<file path="src/rtl/multicycle_ctrl_pkg.sv">
// Shared encodings for the wait-state multicycle controller: states, opcode classes,
// ACU sub-ops, ALU ops, jump conditions and the packed control word.
package multicycle_ctrl_pkg;

  typedef logic [3:0] state_t;

  localparam state_t ST_IF   = 4'd0;
  localparam state_t ST_ID   = 4'd1;
  localparam state_t ST_OPF  = 4'd2;
  localparam state_t ST_J    = 4'd3;
  localparam state_t ST_ACU  = 4'd4;
  localparam state_t ST_LW1  = 4'd5;
  localparam state_t ST_LW2  = 4'd6;
  localparam state_t ST_AM1  = 4'd7;
  localparam state_t ST_AM2  = 4'd8;
  localparam state_t ST_SW   = 4'd9;
  localparam state_t ST_DI   = 4'd10;
  localparam state_t ST_HALT = 4'd11;

  localparam logic [2:0] CLS_LW   = 3'b000;
  localparam logic [2:0] CLS_SW   = 3'b001;
  localparam logic [2:0] CLS_ADDM = 3'b010;
  localparam logic [2:0] CLS_ANDM = 3'b011;
  localparam logic [2:0] CLS_JMP  = 3'b110;
  localparam logic [2:0] CLS_DI   = 3'b111;
  localparam logic [1:0] CLS_ACU_PFX = 2'b10;

  localparam logic [1:0] SUB_MOV = 2'b00;
  localparam logic [1:0] SUB_ADD = 2'b01;
  localparam logic [1:0] SUB_AND = 2'b10;
  localparam logic [1:0] SUB_OR  = 2'b11;

  localparam logic [1:0] ALU_ADD = 2'b00;
  localparam logic [1:0] ALU_AND = 2'b01;
  localparam logic [1:0] ALU_OR  = 2'b10;

  localparam logic [1:0] COND_ALW = 2'b00;
  localparam logic [1:0] COND_C   = 2'b01;
  localparam logic [1:0] COND_Z   = 2'b10;
  localparam logic [1:0] COND_N   = 2'b11;

  typedef struct packed {
    logic       sel_a;
    logic       sel_b;
    logic       i_or_d;
    logic       mem_read;
    logic       mem_write;
    logic       pc_write;
    logic       ir_ld;
    logic       tr_ld;
    logic       mdr_ld;
    logic       di_ld;
    logic       czn_ld;
    logic       reg_write;
    logic       ra2_sel;
    logic       wa_sel;
    logic       wd_sel;
    logic       jmp_signal;
    logic [1:0] alu_op;
    logic       halted;
  } ctrl_t;

endpackage

</file>
<file path="src/rtl/multicycle_ctrl_ws_if.sv">
// Controller-to-datapath bundle: IR, flags and memory handshake in, datapath controls out.
interface multicycle_ctrl_ws_if #(
  parameter int unsigned INSTR_W  = 8,
  parameter int unsigned ALU_OP_W = 2,
  parameter int unsigned STATE_W  = 4
);
  logic [INSTR_W-1:0]  ins;
  logic                flag_c, flag_z, flag_n;
  logic                mem_ready;
  logic                sel_a, sel_b, i_or_d, mem_read, mem_write, pc_write;
  logic                ir_ld, tr_ld, mdr_ld, di_ld, czn_ld, reg_write;
  logic                ra2_sel, wa_sel, wd_sel, jmp_signal;
  logic [ALU_OP_W-1:0] alu_op;
  logic                halted;
  logic [STATE_W-1:0]  state_o;

  modport master (
    input  ins, flag_c, flag_z, flag_n, mem_ready,
    output sel_a, sel_b, i_or_d, mem_read, mem_write, pc_write, ir_ld, tr_ld, mdr_ld,
           di_ld, czn_ld, reg_write, ra2_sel, wa_sel, wd_sel, jmp_signal, alu_op, halted,
           state_o
  );

  modport slave (
    output ins, flag_c, flag_z, flag_n, mem_ready,
    input  sel_a, sel_b, i_or_d, mem_read, mem_write, pc_write, ir_ld, tr_ld, mdr_ld,
           di_ld, czn_ld, reg_write, ra2_sel, wa_sel, wd_sel, jmp_signal, alu_op, halted,
           state_o
  );
endinterface

</file>
<file path="src/rtl/multicycle_ctrl_cond.sv">
// Jump-condition evaluator; with HAS_COND_JMP=0 every jump is taken.
module multicycle_ctrl_cond
  import multicycle_ctrl_pkg::*;
#(
  parameter bit HAS_COND_JMP = 1'b1
) (
  input  logic [1:0] cond,
  input  logic       flag_c,
  input  logic       flag_z,
  input  logic       flag_n,
  output logic       taken
);

  always_comb begin
    taken = 1'b1;
    if (HAS_COND_JMP) begin
      case (cond)
        COND_ALW: taken = 1'b1;
        COND_C:   taken = flag_c;
        COND_Z:   taken = flag_z;
        COND_N:   taken = flag_n;
        default:  taken = 1'b1;
      endcase
    end
  end

endmodule

</file>
<file path="src/rtl/multicycle_ctrl_ws.sv">
// Multicycle control FSM with mem_ready wait states, conditional jumps and illegal-op halt.
module multicycle_ctrl_ws
  import multicycle_ctrl_pkg::*;
#(
  parameter int unsigned INSTR_W      = 8,
  parameter int unsigned ALU_OP_W     = 2,
  parameter bit          HAS_COND_JMP = 1'b1,
  parameter int unsigned STATE_W      = 4
) (
  input logic                  clk,
  input logic                  rst,
  multicycle_ctrl_ws_if.master bus
);

  state_t     state_q, state_d;
  ctrl_t      c, cg;
  logic [2:0] cls;
  logic [1:0] sub;
  logic       illegal;
  logic       taken;

  assign cls = bus.ins[INSTR_W-1 -: 3];
  assign sub = bus.ins[5:4];

  // Only wide instruction words can carry illegal high bits.
  if (INSTR_W > 8) begin : g_wide
    assign illegal = |bus.ins[INSTR_W-1:8];
  end else begin : g_narrow
    assign illegal = 1'b0;
  end

  multicycle_ctrl_cond #(
    .HAS_COND_JMP (HAS_COND_JMP)
  ) u_cond (
    .cond   (bus.ins[INSTR_W-4 -: 2]),
    .flag_c (bus.flag_c),
    .flag_z (bus.flag_z),
    .flag_n (bus.flag_n),
    .taken  (taken)
  );

  always_ff @(posedge clk) begin
    if (rst) state_q <= ST_IF;
    else     state_q <= state_d;
  end

  always_comb begin
    c       = '0;
    state_d = state_q;
    case (state_q)
      ST_IF: begin
        c.mem_read = 1'b1;
        if (bus.mem_ready) begin
          c.ir_ld    = 1'b1;
          c.pc_write = 1'b1;
          state_d    = ST_ID;
        end
      end
      ST_ID: begin
        if (illegal)                   state_d = ST_HALT;
        else if (cls[2:1] == CLS_ACU_PFX) state_d = ST_ACU;
        else if (cls == CLS_DI)        state_d = ST_DI;
        else                           state_d = ST_OPF;
      end
      ST_OPF: begin
        c.mem_read = 1'b1;
        if (bus.mem_ready) begin
          c.tr_ld    = 1'b1;
          c.pc_write = 1'b1;
          case (cls)
            CLS_LW:             state_d = ST_LW1;
            CLS_SW:             state_d = ST_SW;
            CLS_ADDM, CLS_ANDM: state_d = ST_AM1;
            CLS_JMP:            state_d = ST_J;
            default:            state_d = ST_IF;
          endcase
        end
      end
      ST_J: begin
        c.jmp_signal = taken;
        c.pc_write   = taken;
        state_d      = ST_IF;
      end
      ST_ACU: begin
        c.sel_b     = 1'b1;
        c.wd_sel    = 1'b1;
        c.reg_write = 1'b1;
        c.czn_ld    = 1'b1;
        case (sub)
          SUB_MOV: begin
            c.sel_a  = 1'b1;
            c.alu_op = ALU_ADD;
          end
          SUB_ADD: c.alu_op = ALU_ADD;
          SUB_AND: c.alu_op = ALU_AND;
          SUB_OR:  c.alu_op = ALU_OR;
          default: c.alu_op = ALU_ADD;
        endcase
        state_d = ST_IF;
      end
      ST_LW1, ST_AM1: begin
        c.i_or_d   = 1'b1;
        c.mem_read = 1'b1;
        if (bus.mem_ready) begin
          c.mdr_ld = 1'b1;
          state_d  = (state_q == ST_LW1) ? ST_LW2 : ST_AM2;
        end
      end
      ST_LW2: begin
        c.ra2_sel   = 1'b1;
        c.wa_sel    = 1'b1;
        c.reg_write = 1'b1;
        state_d     = ST_IF;
      end
      ST_AM2: begin
        c.ra2_sel   = 1'b1;
        c.wa_sel    = 1'b1;
        c.wd_sel    = 1'b1;
        c.reg_write = 1'b1;
        c.czn_ld    = 1'b1;
        c.alu_op    = (cls == CLS_ANDM) ? ALU_AND : ALU_ADD;
        state_d     = ST_IF;
      end
      ST_SW: begin
        c.ra2_sel   = 1'b1;
        c.sel_b     = 1'b1;
        c.i_or_d    = 1'b1;
        c.mem_write = 1'b1;
        if (bus.mem_ready) state_d = ST_IF;
      end
      ST_DI: begin
        c.di_ld = 1'b1;
        state_d = ST_IF;
      end
      ST_HALT: c.halted = 1'b1;
      default: state_d = ST_IF;
    endcase
  end

  // Reset forces every output low, even mid-instruction, so no write escapes.
  assign cg = rst ? '0 : c;

  assign bus.sel_a      = cg.sel_a;
  assign bus.sel_b      = cg.sel_b;
  assign bus.i_or_d     = cg.i_or_d;
  assign bus.mem_read   = cg.mem_read;
  assign bus.mem_write  = cg.mem_write;
  assign bus.pc_write   = cg.pc_write;
  assign bus.ir_ld      = cg.ir_ld;
  assign bus.tr_ld      = cg.tr_ld;
  assign bus.mdr_ld     = cg.mdr_ld;
  assign bus.di_ld      = cg.di_ld;
  assign bus.czn_ld     = cg.czn_ld;
  assign bus.reg_write  = cg.reg_write;
  assign bus.ra2_sel    = cg.ra2_sel;
  assign bus.wa_sel     = cg.wa_sel;
  assign bus.wd_sel     = cg.wd_sel;
  assign bus.jmp_signal = cg.jmp_signal;
  assign bus.alu_op     = ALU_OP_W'(cg.alu_op);
  assign bus.halted     = cg.halted;
  assign bus.state_o    = STATE_W'(rst ? ST_IF : state_q);

endmodule

</file>
<file path="src/flat_wrapper.sv">
// flat-port wrapper written by rule: the top's interface ports become plain ports
module multicycle_ctrl_ws_flat import multicycle_ctrl_pkg::*;
#(
  parameter int unsigned INSTR_W      = 8,
  parameter int unsigned ALU_OP_W     = 2,
  parameter bit          HAS_COND_JMP = 1'b1,
  parameter int unsigned STATE_W      = 4
)
  (clk, rst, bus_ins, bus_flag_c, bus_flag_z, bus_flag_n, bus_mem_ready, bus_sel_a, bus_sel_b, bus_i_or_d, bus_mem_read, bus_mem_write, bus_pc_write, bus_ir_ld, bus_tr_ld, bus_mdr_ld, bus_di_ld, bus_czn_ld, bus_reg_write, bus_ra2_sel, bus_wa_sel, bus_wd_sel, bus_jmp_signal, bus_alu_op, bus_halted, bus_state_o);
  multicycle_ctrl_ws_if #(.INSTR_W(INSTR_W), .ALU_OP_W(ALU_OP_W), .STATE_W(STATE_W)) bus_i ();
  input logic clk;
  input logic rst;
  input wire logic [$bits(bus_i.ins)-1:0] bus_ins;
  input wire logic [$bits(bus_i.flag_c)-1:0] bus_flag_c;
  input wire logic [$bits(bus_i.flag_z)-1:0] bus_flag_z;
  input wire logic [$bits(bus_i.flag_n)-1:0] bus_flag_n;
  input wire logic [$bits(bus_i.mem_ready)-1:0] bus_mem_ready;
  output wire logic [$bits(bus_i.sel_a)-1:0] bus_sel_a;
  output wire logic [$bits(bus_i.sel_b)-1:0] bus_sel_b;
  output wire logic [$bits(bus_i.i_or_d)-1:0] bus_i_or_d;
  output wire logic [$bits(bus_i.mem_read)-1:0] bus_mem_read;
  output wire logic [$bits(bus_i.mem_write)-1:0] bus_mem_write;
  output wire logic [$bits(bus_i.pc_write)-1:0] bus_pc_write;
  output wire logic [$bits(bus_i.ir_ld)-1:0] bus_ir_ld;
  output wire logic [$bits(bus_i.tr_ld)-1:0] bus_tr_ld;
  output wire logic [$bits(bus_i.mdr_ld)-1:0] bus_mdr_ld;
  output wire logic [$bits(bus_i.di_ld)-1:0] bus_di_ld;
  output wire logic [$bits(bus_i.czn_ld)-1:0] bus_czn_ld;
  output wire logic [$bits(bus_i.reg_write)-1:0] bus_reg_write;
  output wire logic [$bits(bus_i.ra2_sel)-1:0] bus_ra2_sel;
  output wire logic [$bits(bus_i.wa_sel)-1:0] bus_wa_sel;
  output wire logic [$bits(bus_i.wd_sel)-1:0] bus_wd_sel;
  output wire logic [$bits(bus_i.jmp_signal)-1:0] bus_jmp_signal;
  output wire logic [$bits(bus_i.alu_op)-1:0] bus_alu_op;
  output wire logic [$bits(bus_i.halted)-1:0] bus_halted;
  output wire logic [$bits(bus_i.state_o)-1:0] bus_state_o;
  assign bus_i.ins = bus_ins;
  assign bus_i.flag_c = bus_flag_c;
  assign bus_i.flag_z = bus_flag_z;
  assign bus_i.flag_n = bus_flag_n;
  assign bus_i.mem_ready = bus_mem_ready;
  assign bus_sel_a = bus_i.sel_a;
  assign bus_sel_b = bus_i.sel_b;
  assign bus_i_or_d = bus_i.i_or_d;
  assign bus_mem_read = bus_i.mem_read;
  assign bus_mem_write = bus_i.mem_write;
  assign bus_pc_write = bus_i.pc_write;
  assign bus_ir_ld = bus_i.ir_ld;
  assign bus_tr_ld = bus_i.tr_ld;
  assign bus_mdr_ld = bus_i.mdr_ld;
  assign bus_di_ld = bus_i.di_ld;
  assign bus_czn_ld = bus_i.czn_ld;
  assign bus_reg_write = bus_i.reg_write;
  assign bus_ra2_sel = bus_i.ra2_sel;
  assign bus_wa_sel = bus_i.wa_sel;
  assign bus_wd_sel = bus_i.wd_sel;
  assign bus_jmp_signal = bus_i.jmp_signal;
  assign bus_alu_op = bus_i.alu_op;
  assign bus_halted = bus_i.halted;
  assign bus_state_o = bus_i.state_o;
  multicycle_ctrl_ws #(.INSTR_W(INSTR_W), .ALU_OP_W(ALU_OP_W), .HAS_COND_JMP(HAS_COND_JMP), .STATE_W(STATE_W)) u_core (.clk(clk), .rst(rst), .bus(bus_i));
endmodule
</file>
<file path="config.mk">
export PLATFORM = asap7
export DESIGN_NAME = multicycle_ctrl_ws_flat
export DESIGN_NICKNAME = d
export VERILOG_FILES = /design/src/rtl/multicycle_ctrl_pkg.sv /design/src/rtl/multicycle_ctrl_ws_if.sv /design/src/rtl/multicycle_ctrl_cond.sv /design/src/rtl/multicycle_ctrl_ws.sv /design/src/flat_wrapper.sv
export SDC_FILE = /design/constraint.sdc
export NUM_CORES = 1
export LEC_CHECK = 0
export BUFFER_PORTS_ARGS = -buffer_cell BUFx2_ASAP7_75t_R
export CAP_MARGIN = 40
export CORE_MARGIN = 1
export CORE_UTILIZATION = 48
export CORNER = BC
export DETAILED_ROUTE_END_ITERATION = 8
export PLACE_DENSITY_LB_ADDON = 0.15
export SYNTH_ARGS = -nofsm -noshare
export SYNTH_HDL_FRONTEND = slang
export SYNTH_SLANG_ARGS = --single-unit
export TNS_END_PERCENT = 100
</file>
<file path="constraint.sdc">
# times in ps, capacitances in fF
create_clock -name clk -period 190 [get_ports clk]
set_clock_uncertainty 5 [all_clocks]
set_input_delay 19 -clock clk [delete_from_list [all_inputs] [get_ports clk]]
set_output_delay 19 -clock clk [all_outputs]
set_load 5 [all_outputs]
</file>
==> reports/results.tsv <==
metric	value	unit
run_status	finished, violations left	
failed_checks	negative setup slack	
fin_nets	159	
seqPwrFrac	14.4	%
drv_slew	0	
synth-compound-area-share	26.0	%
worst_pin_slew	31.5	ps
ys_seq_area_share	11.3	%
synthTopCellsByCount	INVx1 (12), NOR2x1 (9), AND3x1 (6), OR2x2 (6)	
drv_cap	0	
num_vias	1090	
largest_reg_flops	4	
n_antenna_cell	0	
synth_comb_area_leader	simple AND/OR/NAND/NOR gates	
clk_pin_slew	8	ps
syn_area_per_cell	0.108	um^2
fin_crit	192	ps
die_w	6.63	um
powerDensity	25500	nW/um^2
grtUsageTotal	7.39	%
cts.path.max_buffers	2	
post_drt_wl_per_cell	1.56	um
fillers	115	
port-buffer-count	33	
die_h	6.63	um
core	19.8	um^2
start_util	51.8	%
required	166	ps
reg_top3	u_core.state_q x4	
final_util	77.6	%
cp_data_arrival_time	168	ps
max_freq	5210	MHz
dp_hpwl	208	um
totalWireLength	273	um
drc_errors	0	
yosys.area.top_type	DFFHQNx1	
layout-drive-gt1-share	55.2	%
largest-register	u_core.state_q	
worstHoldPathType	in -> reg	
grt_max_degree	9	
drt_iter0_markers	17	
fin_crit_sh	101	%
power_frac_clock	8.6	%
clkSinkCount	4	
p_leak	10.6	nW
ios	37	
worstSetupStartpointType	flip-flop	
gp_congestion	0.477	
path_max_fanout	3	
post_synth_and_or_nand_nor_area_fraction	46.2	%
h-tree-depth	1	
yosysMostFrequentCell	INVx1	
synthTopCellsByArea	DFFHQNx1 (11%), NOR2x1 (7.7%), OA211x2 (5.7%), AND3x1 (5.1%), INVx1 (5.1%)	
wl_m4	35	um
grt_overflow	0	
ir_worst_vdd	0.0111	V
p_int	208	uW
synth_cells	95	
yosysWarnings	1	
synth-xor-area-share	1.70	%
end_kind	output port	
syn_to_final_growth	49.8	%
power.switching	185	uW
cts_tree	done	
synthArstFlopShare	0	%
switching_share	47.0	%
die_area	43.9	um^2
worstSetupPathType	reg -> out	
cts_hold_buf	0	
via_per_inst	6.23	
yosys.area_share.adder	0	%
synth_flop_cell	DFFHQNx1	
row_count	16	
whs	15.6	ps
ant_nets	0	
finalSetupViolations	3	
final.setup.worst_slack	-1.87	ps
grt_pass1_wl	413	um
synth_seq_cells	4	
rrSetupSlack	24	ps
clock_latency	25	ps
synth_cell_types	29	
synth_area	10.3	um^2
rsz0062_at_grt	yes	
synth_top_cell_area_share	11.3	%
wl_m2	85	um
firstDrtPassIters	3	
fin_setup_tns	-3.82	ps
wl_m3	135	um
synth_fp_nets	109	
max-slew-margin-rel	90.2	%
cts_buffers	3	
cts-root-buf	BUFx2	
grt_pass1_vias	975	
hold_viol	0	
comb_power_share	77.0	%
[layout make-up]
cell class                 instances  area (um^2)  share of cell area, %
multi-input combinational         69         7.77                   50.5
timing repair buffer              53         4.65                   30.2
sequential                         4         1.18                   7.67
tap                               32        0.933                   6.06
inverter                          14        0.642                   4.17
clock buffer                       3        0.219                   1.42
[final timing paths]
check / start / to / depth (start not counted)
worst min register to register: u_core.state_q[0] / u_core.state_q[0] / 2
worst max-delay path: u_core.state_q[3] / bus_alu_op[0] / 5
worst min-delay path: bus_mem_ready / u_core.state_q[1] / 3
worst max register to register: u_core.state_q[3] / u_core.state_q[2] / 5
[power by group through the flow]
stage	combinational [mW]	sequential, mW	clock (mW)
after global routing	0.313	0.0570	0.0360
after global placement	0.258	0.0565	0
final	0.302	0.0564	0.0339
after detailed placement	0.259	0.0568	0
after floorplan	0.197	0.0571	0
after CTS	0.281	0.0562	0.0343
[metal layers]
metal	vias to the layer above	GRT usage (%)	share of wire (%)
M1	433	-	-
M2	552	14.7	31
M3	84	15.3	49
M4	21	2.25	13
M5	0	3.71	6.2
M6	0	0	0
M7	-	0	0
[cell usage in the layout (no fill, tap or decap)]
cell      instances
AND2x2            3
AND3x1            6
AND4x1            4
AND5x1            2
AND5x2            2
AO21x1            3
AO31x2            1
AO32x1            1
AOI211x1          2
AOI21x1           4
AOI221x1          2
AOI22x1           1
BUFx2            26
BUFx3            24
BUFx6f            6
DFFHQNx1          3
DFFHQNx2          1
INVx1            12
INVx2             2
NAND2x1           5
NOR2x1            9
NOR2x2            2
OA211x2           5
OA21x2            1
OR2x2             6
OR3x1             5
OR4x1             2
OR5x1             2
XNOR2x1           1
[worst max-delay path: stages, from the launching register on]
cell and delay [ps]:
DFFHQNx1 46, INVx2 10, OR5x1 41, OR2x2 20
AOI21x1 8, BUFx3 17
[logic make-up (layout without fill, tap and decap cells)]
group / count (synthesis) / count (layout)
flops: 4 / 4
simple gates: 48 / 48
buf+inv: 22 / 70
xor+xnor: 1 / 1
compound gates: 20 / 20
[through the flow]
stage	instances	area, um^2	worst slack (ps)	total power [mW]
final	175	15.4	-1.87	0.393
after global routing	175	15.4	-6.32	0.406
after CTS	172	14.8	-1.36	0.371
after detailed placement	164	13.9	16.1	0.315
after global placement	164	13.9	16.6	0.314
after floorplan	95	10.3	6.66	0.254
[what timing repair did]
action,CTS,global route
cloned,0,0
resized for setup,12,10
setup buffers,5,3
hold endpoints to repair,0,0
setup endpoints to repair,13,12
pin swaps,3,3
Note: power is estimated with default switching activity, not from simulation.
